--- src/rtl/gold_phase_sched.sv ---
// Round-robin phase-load scheduler in front of a Gold code generator: grants one
// requester at a time, loads its shift over a valid/ready link and waits one full period.
module gold_phase_sched #(
  parameter int LENGTH   = 63,
  parameter int POLY_LEN = $clog2(LENGTH),
  parameter int N_REQ    = 4
) (
  input  logic                          clkin,
  input  logic                          rst,
  input  logic [N_REQ-1:0]              req_valid,
  input  logic [N_REQ*POLY_LEN-1:0]     req_shift,
  output logic [N_REQ-1:0]              req_ready,
  output logic                          m_axis_tvalid,
  output logic [POLY_LEN-1:0]           m_axis_tdata,
  input  logic                          m_axis_tready,
  input  logic                          strobe_i,
  output logic                          busy_o,
  output logic [$clog2(N_REQ)-1:0]      active_id_o,
  output logic                          period_done_o,
  output logic                          err_o
);

  localparam int ID_W  = $clog2(N_REQ);
  localparam int CNT_W = $clog2(LENGTH + 1);
  localparam logic [POLY_LEN:0]  LEN_EXT  = (POLY_LEN + 1)'(LENGTH);
  localparam logic [CNT_W-1:0]   CNT_MAX  = CNT_W'(LENGTH);
  localparam logic [CNT_W-1:0]   CNT_LAST = CNT_W'(LENGTH - 1);

  typedef enum logic [1:0] {
    S_IDLE = 2'd0,
    S_LOAD = 2'd1,
    S_RUN  = 2'd2,
    S_DONE = 2'd3
  } state_t;

  state_t              r_state;
  state_t              w_next;
  logic [ID_W-1:0]     r_rr_ptr;
  logic [ID_W-1:0]     r_active_id;
  logic [POLY_LEN-1:0] r_shift;
  logic [CNT_W-1:0]    r_cnt;
  logic                r_err;

  logic                w_gnt_any;
  logic [ID_W-1:0]     w_gnt_id;
  logic [POLY_LEN-1:0] w_sel_shift;
  logic                w_in_range;
  logic                w_take;

  function automatic logic [ID_W-1:0] rr_index(input logic [ID_W-1:0] base, input int ofs);
    int sum;
    sum = int'(base) + ofs;
    return ID_W'(sum % N_REQ);
  endfunction

  // Walk from the highest offset down so the closest valid requester to r_rr_ptr wins.
  always_comb begin
    w_gnt_any = 1'b0;
    w_gnt_id  = '0;
    for (int k = N_REQ - 1; k >= 0; k--) begin
      if (req_valid[rr_index(r_rr_ptr, k)]) begin
        w_gnt_any = 1'b1;
        w_gnt_id  = rr_index(r_rr_ptr, k);
      end
    end
  end

  assign w_sel_shift = req_shift[int'(w_gnt_id)*POLY_LEN +: POLY_LEN];
  assign w_in_range  = ({1'b0, w_sel_shift} < LEN_EXT);
  assign w_take      = (r_state == S_IDLE) && w_gnt_any;

  always_ff @(posedge clkin or posedge rst) begin
    if (rst) begin
      r_state <= S_IDLE;
    end else begin
      r_state <= w_next;
    end
  end

  always_comb begin
    w_next        = r_state;
    req_ready     = '0;
    m_axis_tvalid = 1'b0;
    m_axis_tdata  = '0;
    busy_o        = 1'b1;
    period_done_o = 1'b0;
    case (r_state)
      S_IDLE: begin
        busy_o = 1'b0;
        if (w_gnt_any && !rst) begin
          req_ready[w_gnt_id] = 1'b1;
          if (w_in_range) begin
            w_next = S_LOAD;
          end
        end
      end
      S_LOAD: begin
        m_axis_tvalid = 1'b1;
        m_axis_tdata  = r_shift;
        if (m_axis_tready) begin
          w_next = S_RUN;
        end
      end
      S_RUN: begin
        if (strobe_i && (r_cnt == CNT_LAST)) begin
          w_next = S_DONE;
        end
      end
      S_DONE: begin
        period_done_o = 1'b1;
        w_next        = S_IDLE;
      end
      default: begin
        busy_o = 1'b0;
        w_next = S_IDLE;
      end
    endcase
  end

  // A rejected shift still consumes the request and moves the pointer on.
  always_ff @(posedge clkin or posedge rst) begin
    if (rst) begin
      r_rr_ptr    <= '0;
      r_active_id <= '0;
      r_err       <= 1'b0;
    end else begin
      r_err <= 1'b0;
      if (w_take) begin
        r_rr_ptr <= rr_index(w_gnt_id, 1);
        if (w_in_range) begin
          r_active_id <= w_gnt_id;
        end else begin
          r_err <= 1'b1;
        end
      end
    end
  end

  always_ff @(posedge clkin) begin
    if (w_take && w_in_range) begin
      r_shift <= w_sel_shift;
    end
  end

  always_ff @(posedge clkin or posedge rst) begin
    if (rst) begin
      r_cnt <= '0;
    end else if ((r_state == S_LOAD) && m_axis_tready) begin
      r_cnt <= '0;
    end else if ((r_state == S_RUN) && strobe_i && (r_cnt != CNT_MAX)) begin
      r_cnt <= r_cnt + 1'b1;
    end
  end

  assign active_id_o = r_active_id;
  assign err_o       = r_err;

endmodule

--- config.mk ---
export PLATFORM = asap7
export DESIGN_NAME = gold_phase_sched
export DESIGN_NICKNAME = d
export VERILOG_FILES = /design/src/rtl/gold_phase_sched.sv
export SDC_FILE = /design/constraint.sdc
export NUM_CORES = 1
export LEC_CHECK = 0
export BUFFER_PORTS_ARGS = -buffer_cell BUFx2_ASAP7_75t_R
export CORE_AREA = 1 1 8.2 8.4
export CORNER = TC
export DETAILED_ROUTE_END_ITERATION = 16
export DIE_AREA = 0 0 9.2 9.4
export GPL_TIMING_DRIVEN = 0
export SLEW_MARGIN = 5
export SYNTH_ARGS = -nofsm -noshare
export SYNTH_HDL_FRONTEND = slang
export SYNTH_SLANG_ARGS = --single-unit
--- constraint.sdc ---
# times in ps, capacitances in fF
create_clock -name clkin -period 460 [get_ports clkin]
set_input_delay 0 -clock clkin [delete_from_list [all_inputs] [get_ports clkin]]
set_output_delay 0 -clock clkin [all_outputs]
set_load 5 [all_outputs]
== Word level (Yosys, flattened, before mapping) ==
Cells that the tools add are included.
Cells by class
  add/sub/neg operators: 5
  multiply operators: 1
  order comparisons: 7
  eq/ne operators: 9
  shift-type cells: 1
  muxes and demuxes: 33
  reductions and logical operators: 13
Operators with widths (count)
  $shiftx 24x6->6: 1
  $mux 6: 3
  $mux 2: 8
  $lt 2x3->1 const B: 5
  $mux 1: 14
  $bmux 1 s2: 4
  $logic_and 1x1->1: 8
  $mux 4: 2
  $pmux 2 s4: 1
  $add 6x1->6 const B: 1
  $eq 6x6->1 const B: 1
  $lt 6x6->1 const B: 1
  $ne 2x2->1 const B: 3
  $ne 6x6->1 const B: 1
  $add 2x1->2 const B: 2
  $add 2x2->2 const B: 2
  $eq 2x2->1 const B: 2
  $mul 2x2->4 const B: 1
  $reduce_and 4->1: 1
  $demux 1 s2: 1
  $eq 2x1->1 const B: 1
  $ge 2x1->1 const B: 1
  $logic_not 2->1: 1
  $ne 2x1->1 const B: 1
  3 further kinds: 3
Storage, ports and cells
  bits in registers: 19
  input bits: 32
  output and inout port bits: 16
  word-level logic and storage cells: 75

== Longest topological paths before layout ==
Gate-level depths: netlist (run 1).
  depth after elaboration: 13
  gate-level depth with buffers: 10
  depth with buffers taken out: 8

== Worst setup path after synthesis (run 1) ==
Ideal clock, no wire load.
  path kind: register to register
  start: register r_rr_ptr[0]
  end: register r_active_id[1], in the netlist active_id_o[1]
  setup time: 27.6 ps
  data arrival time: 318.7 ps
  slack: 113.8 ps
  stages on the path, launching flop included: 11
  period minus slack after synthesis: 346.2 ps
  cell sequence: DFFASRHQNx1 > NAND2x1 > OA21x2 > AO21x2 > BUFx6f > AO21x2 > OAI22x1 > OR4x2 > OA21x2 > BUFx6f > OAI22x1
Between the ends
  longest elaborated chain between the ends: 11
  elaborated cells on any way between the ends: 24
RTL lines
  start, declared: line 38  | logic [ID_W-1:0] r_rr_ptr;
  start signal, assigned: line 129  | r_rr_ptr <= rr_index(w_gnt_id, 1);
  $add 2x2->2: line 52  | sum = int'(base) + ofs;
  $bmux 1 s2: line 61  | if (req_valid[rr_index(r_rr_ptr, k)]) begin
  $mux 1 (not written as such): line 61
  $mux 2 (4 in a row): line 61
  $mul 2x2->4: line 68  | assign w_sel_shift = req_shift[int'(w_gnt_id)*POLY_LEN +: POLY_LEN];
  $shiftx 24x6->6: line 68
  $lt 6x6->1: line 69  | assign w_in_range = ({1'b0, w_sel_shift} < LEN_EXT);
  $reduce_and 2->1 (no line)
  end signal, assigned: line 131  | r_active_id <= w_gnt_id;
  end, declared: line 39  | logic [ID_W-1:0] r_active_id;
Parallel ways exist; a longest one is shown, timed or not. The select of a mux whose other input is x is not followed.
A chain may end at the register's enable or synchronous reset.

== Final worst setup path (run 1) ==
Same ends and word-level chain as after synthesis.

==> results of run 1 <==
[area by class of cell]
cell class,count,area (sq um)
plain buffers,7,0.7727
clock buffers,4,0.2916
fillers,312,25.75
inverters,16,0.6998
multi-input cells,113,11.69
flip-flops and latches,19,6.678
well taps,54,1.575
tie cells,13,0.5686
repair buffers,54,3.937
[cells in the final DEF (no fill, tap or decap)]
cell,count
BUFx2,61
AND2x2,17
INVx1,16
AO21x1,15
DFFASRHQNx1,13
TIEHIx1,13
NAND2x1,11
OAI22x1,10
AND3x1,10
NOR2x1,8
OAI21x1,7
OA21x2,6
OR2x2,6
DFFHQNx1,6
AOI22x1,4
BUFx6f,3
AO21x2,3
OR4x1,2
OR3x1,2
AOI221x1,1
AOI21x1,1
OA211x2,1
BUFx4f,1
AND2x4,1
OR4x2,1
NOR2x2,1
XNOR2x2,1
OR5x1,1
AND4x1,1
OA22x2,1
AO221x1,1
XOR2x2,1
[state kept, by name, indices dropped and copies added, names as in the netlist]
register	flops
r_rr_ptr	2
r_state	2
err_o	1
active_id_o	2
r_shift	6
r_cnt	6
[layer usage]
metal / GRT usage, % / wire length, um / vias up
M4: 2.562 / 38 / 17
M6: 0 / 0 / 0
M7: 0 / 0 / -
M1: - / - / 663
M3: 12.79 / 197 / 86
M2: 11.85 / 159 / 834
M5: 2.290 / 13 / 2
[what timing repair did]
action	4_1_cts	5_1_grt
hold buffers	7	0
gates resized for setup	0	0
hold endpoints to repair	21	0
[worst max-delay path by stage]
stage | startpoint | depth (start not counted) | slack, ps | endpoint
2_1_floorplan | r_rr_ptr[0] | 10 | 114 | active_id_o[1]
3_3_place_gp | r_rr_ptr[0] | 10 | 100 | active_id_o[1]
3_5_place_dp | r_rr_ptr[0] | 10 | 97 | active_id_o[1]
4_1_cts | r_rr_ptr[0] | 10 | 94 | active_id_o[1]
5_1_grt | r_rr_ptr[0] | 10 | 85 | active_id_o[1]
6_report | r_rr_ptr[0] | 10 | 95 | active_id_o[1]
[report_power, final]
part	internal (mW)	total (mW)	switching (mW)	leakage [nW]
logic	0.109	0.243	0.134	15.3
clock network	0.00889	0.0237	0.0148	0.273
registers	0.0729	0.0881	0.0152	3.42
[worst max-delay path: stages, from the launching register on]
cell and delay (ps):
DFFASRHQNx1 82, NAND2x1 24, OA21x2 27, AO21x2 30, BUFx6f 25, AO21x2 23, OAI22x1 13, OR4x2 59
OA21x2 30, BUFx6f 20, OAI22x1 12
[through the flow]
step	std cells	worst slack (ps)	power [mW]	instance area (sq um)	util [%]
after floorplan	168	113.8	0.2953	20.41	-
after global placement	269	99.82	0.3303	25.41	48.91
after detailed placement	269	97.29	0.3339	25.41	48.91
after CTS	280	94.45	0.3575	26.21	50.45
after global routing	280	84.69	0.3694	26.21	50.45
final	280	94.69	0.3548	26.21	50.45
[logic make-up (layout without fill, tap and decap cells)]
kind of cell,count (synthesis),in the layout,share of synthesized area [%]
AO/OA/AOI/OAI,50,50,29.25
XOR/XNOR,2,2,1.613
buffers and inverters,23,81,7.405
flip-flops,19,19,33.58
other,1,13,0.2199
AND/OR/NAND/NOR,61,61,27.93
[synth_stat cells]
library cell / number / share of area [%]
AND2x2: 17 / 7.5
INVx1: 16 / 3.5
AO21x1: 15 / 6.6
DFFASRHQNx1: 13 / 25
NAND2x1: 11 / 4.8
AND3x1: 10 / 4.4
OAI22x1: 10 / 7.3
NOR2x1: 8 / 3.5
OAI21x1: 7 / 4.1
DFFHQNx1: 6 / 8.8
OA21x2: 6 / 3.1
OR2x2: 6 / 2.6
AOI22x1: 4 / 2.9
AO21x2: 3 / 1.5
BUFx2: 3 / 1.1
BUFx6f: 3 / 2.2
OR3x1: 2 / 0.88
OR4x1: 2 / 1.0
AND2x4: 1 / 0.73
AND4x1: 1 / 0.51
AO221x1: 1 / 0.73
AOI21x1: 1 / 0.59
AOI221x1: 1 / 1.0
BUFx4f: 1 / 0.59
NOR2x2: 1 / 0.73
OA211x2: 1 / 0.59
OA22x2: 1 / 0.73
OR4x2: 1 / 0.59
OR5x1: 1 / 0.59
TIEHIx1: 1 / 0.22
XNOR2x2: 1 / 0.81
XOR2x2: 1 / 0.81
==> flow_summary.yaml, run 1 <==
power:
  cellLeakagePower_nw: 19.01
  ir_drop_mv: 2.176
  power_density_nw_per_um2: 13530
clock_network:
  post-cts-setup-buffers: 0
  ctsRootBufferMaster: "BUFx2"
  cts_tree: "built"
  clockBufferDepth: 2
  clk-insertion-delay-late_ps: 46
  ctsHtreeMaxLevel: 1
  cts_sinks: 19
  cts_buffers: 3
  clk_pin_slew_ps: 33
drt:
  vias_per_cell: 5.721
  routedWlPerCell_um: 1.464
  drt_iter0_markers: 21
  drc: 0
  ant_nets: 0
  vias: 1602
  dr.pass1.iters: 4
  wl_um: 410
placed_design:
  hpwl_um: 352
  gp_congestion: 0.5218
  portBuffers: 47
sta:
  fmax_ghz: 2.737
  tns_ps: 0
  finalHoldViolCount: 0
  worstMarginPinSlew_ps: 124.5
  skew_ps: 4.394
  layout_min_cycle_time_ps: 365.3
  finalSetupViolations: 0
  relSlewSlack_pct: 61.09
  slew_violations: 0
  hold_ws_ps: 3.436
  period_share_pct: 79.42
  rsz0062_at_grt: "false"
floorplan:
  core-area_sq_um: 51.96
  dieWidth_um: 9.200
  start_util_pct: 38.27
  num_rows: 27
  io-pin-count: 48
  dieArea_sq_um: 86.48
  die_h_um: 9.400
critical_path:
  r2r_cells: 10
  crit_path_start_kind: "flip-flop"
  crit_required_ps: 487
  r2r_slack_ps: 95
  crit_path_end_kind: "flip-flop"
  r2r-start: "r_rr_ptr[0]"
  r2r_end: "active_id_o[1]"
  cp.arrival_ps: 393
  path_class: "reg2reg"
  critPathMaxFanout: 10
finish:
  drive_gt1_share_pct: 46.02
  syn2layout_area_growth_pct: 31.82
  finalNetCount: 259
  n_antenna_cell: 0
logic_synthesis:
  ys_ff_latch: 19
  syn_area_sq_um: 19.89
  yosys_warnings: 1
  avgSynthCellArea_sq_um: 0.1275
  synthDistinctLibCells: 32
  syn_inst: 156
  ys_seq_area_share_pct: 33.58
status:
  status: "finished clean"
global_routing:
  first_global_vias: 1654
  grt_max_degree: 16
  gr-total-overflow: 0
  track_usage_pct: 6.071
  grt_pass1_wl_um: 699
worst_hold_path:
  hold_path.class: "in2reg"
  hold_start: "req_shift[17]"
  whs_endpoint: "r_shift[5]"
  holdPathStages: 4
job:
  cap_violations: 0
Note: power is estimated with default switching activity, not from simulation.
==> run 2, diff against run 1 <==
Clock period 460 ps to 350 ps, I/O delays scaled along.
==> run 2 against run 1 <==
Combinational power increased by 43%. Cell count rose by 4.3%. Total power increased by 39%. Non-clock buffer count increased by 12. Hold slack improved by 5.3 ps. Clock-buffer cell count unchanged. Critical path type unchanged.
==> flow_summary.yaml, run 2 (same netlist as run 1, synthesis figures left out) <==
status:
  status: "finished clean"
sta:
  fmax_ghz: 2.874
  rsz0062_at_grt: "true"
  relSlewSlack_pct: 60.65
  slew_violations: 0
  tns_ps: 0
  skew_ps: 4.601
  layout_min_cycle_time_ps: 348.0
  worstMarginPinSlew_ps: 125.9
  period_share_pct: 99.43
  finalSetupViolations: 0
  finalHoldViolCount: 0
placed_design:
  hpwl_um: 352
  portBuffers: 47
  placed_cell_area_sq_um: 25.41
  gp_congestion: 0.5218
critical_path:
  critPathMaxFanout: 6
  crit_path_start_kind: "flip-flop"
  crit_required_ps: 377
  path_class: "reg2reg"
  crit_path_end_kind: "flip-flop"
  cp.arrival_ps: 375
global_routing:
  first_global_vias: 1697
  grt_pass1_wl_um: 714
  gr-total-overflow: 0
  grt_max_degree: 16
  track_usage_pct: 6.204
finish:
  final_cell_mix: "BUFx2 (61), AND2x2 (17), INVx1 (16)"
  stdcell_area_sq_um: 27.18
  drive_gt1_share_pct: 48.74
  finalNetCount: 271
  layout_commonest_cell: "BUFx2"
  top_regs: "r_cnt x6, r_shift x6"
  n_antenna_cell: 0
  syn2layout_area_growth_pct: 36.66
clock_network:
  cts_buffers: 3
  clockBufferDepth: 2
  cts_tree: "built"
  cts_sinks: 19
  ctsHtreeMaxLevel: 1
  clk_pin_slew_ps: 33
  ctsRootBufferMaster: "BUFx2"
  clk-insertion-delay-late_ps: 46
drt:
  vias_per_cell: 5.839
  drt_iter0_markers: 21
  dr.pass1.iters: 3
  vias: 1705
  ant_nets: 0
  wl_um: 427
  drc: 0
  routedWlPerCell_um: 1.462
power:
  power_density_nw_per_um2: 18190
  ir_drop_mv: 2.895
  cellLeakagePower_nw: 20.19
floorplan:
  dieArea_sq_um: 86.48
  start_util_pct: 38.27
  num_rows: 27
  core-area_sq_um: 51.96
  die_h_um: 9.400
  io-pin-count: 48
  dieWidth_um: 9.200
worst_hold_path:
  hold_path.class: "in2reg"
job:
  cap_violations: 0
==> run 2: cell types whose count changed in the layout (fill, tap and decap cells not counted) <==
| cell | previous run | this run |
|---|---|---|
| BUFx3 | 0 | 14 |
| BUFx4f | 1 | 0 |
| BUFx6f | 3 | 2 |
==> run 2: repair_timing <==
item                       in CTS  in global routing
pin swaps                       8                 15
setup endpoints to repair       6                  7
hold endpoints to repair       21                  0
resized for setup               0                  1
hold buffers                    7                  0
setup buffers                   7                  7
==> run 2: layer usage <==
layer	vias up	GRT usage, %	wire length (um)
M7	-	0	0
M6	0	0	0
M5	0	2.290	15
M4	18	2.562	40
M3	94	13.23	207
M2	906	12.02	164
M1	687	-	-
==> run 2: worst max-delay path: stages, from the launching register on <==
cell	delay, ps
DFFASRHQNx1	82
NAND2x1	24
OA21x2	27
AO21x2	30
BUFx6f	22
AO21x1	20
OAI22x1	14
OR4x2	55
OA21x2	39
OAI22x1	15
==> run 2: final cells by class <==
type                            instances  area, sq um
Tap cell                               54        1.575
Buffer                                  5       0.5103
Sequential cell                        19        6.678
Multi-Input combinational cell        113        11.69
Fill cell                             318        24.79
Tie cell                               13       0.5686
Clock buffer                            4       0.2916
Timing Repair Buffer                   68        5.161
Inverter                               16       0.6998
==> run 2: metrics by stage <==
stage	hold WS (ps)	setup WS, ps	util [%]	std cells	total power [mW]
after CTS	7.140	-4.542	51.60	287	0.4870
after global placement	21.59	-10.18	48.91	269	0.4341
after global routing	7.964	-9.387	52.30	292	0.5141
final	8.687	1.999	52.30	292	0.4943
after floorplan	-3.359	3.758	-	168	0.3881
after detailed placement	21.75	-12.71	48.91	269	0.4388
==> run 2: power breakdown <==
group          internal [mW]  total [mW]  switching (mW)  leakage [nW]
combinational          0.165       0.348           0.183          16.5
sequential            0.0959       0.115          0.0194          3.42
clock                 0.0117      0.0307          0.0191         0.273
==> run 2: path summary, 6_finish.rpt <==
check	start	endpoint	slack [ps]	cells after the start
worst max-delay path	r_rr_ptr[0]	active_id_o[1]	2	9
worst min-delay path	strobe_i	r_state[0]	9	5
worst max register to register	r_rr_ptr[0]	active_id_o[1]	2	9
worst min register to register	r_shift[3]	r_shift[3]	53	1
max in group asynchronous	rst	r_cnt[4]	311	4
min in group asynchronous	rst	r_state[1]	12	4
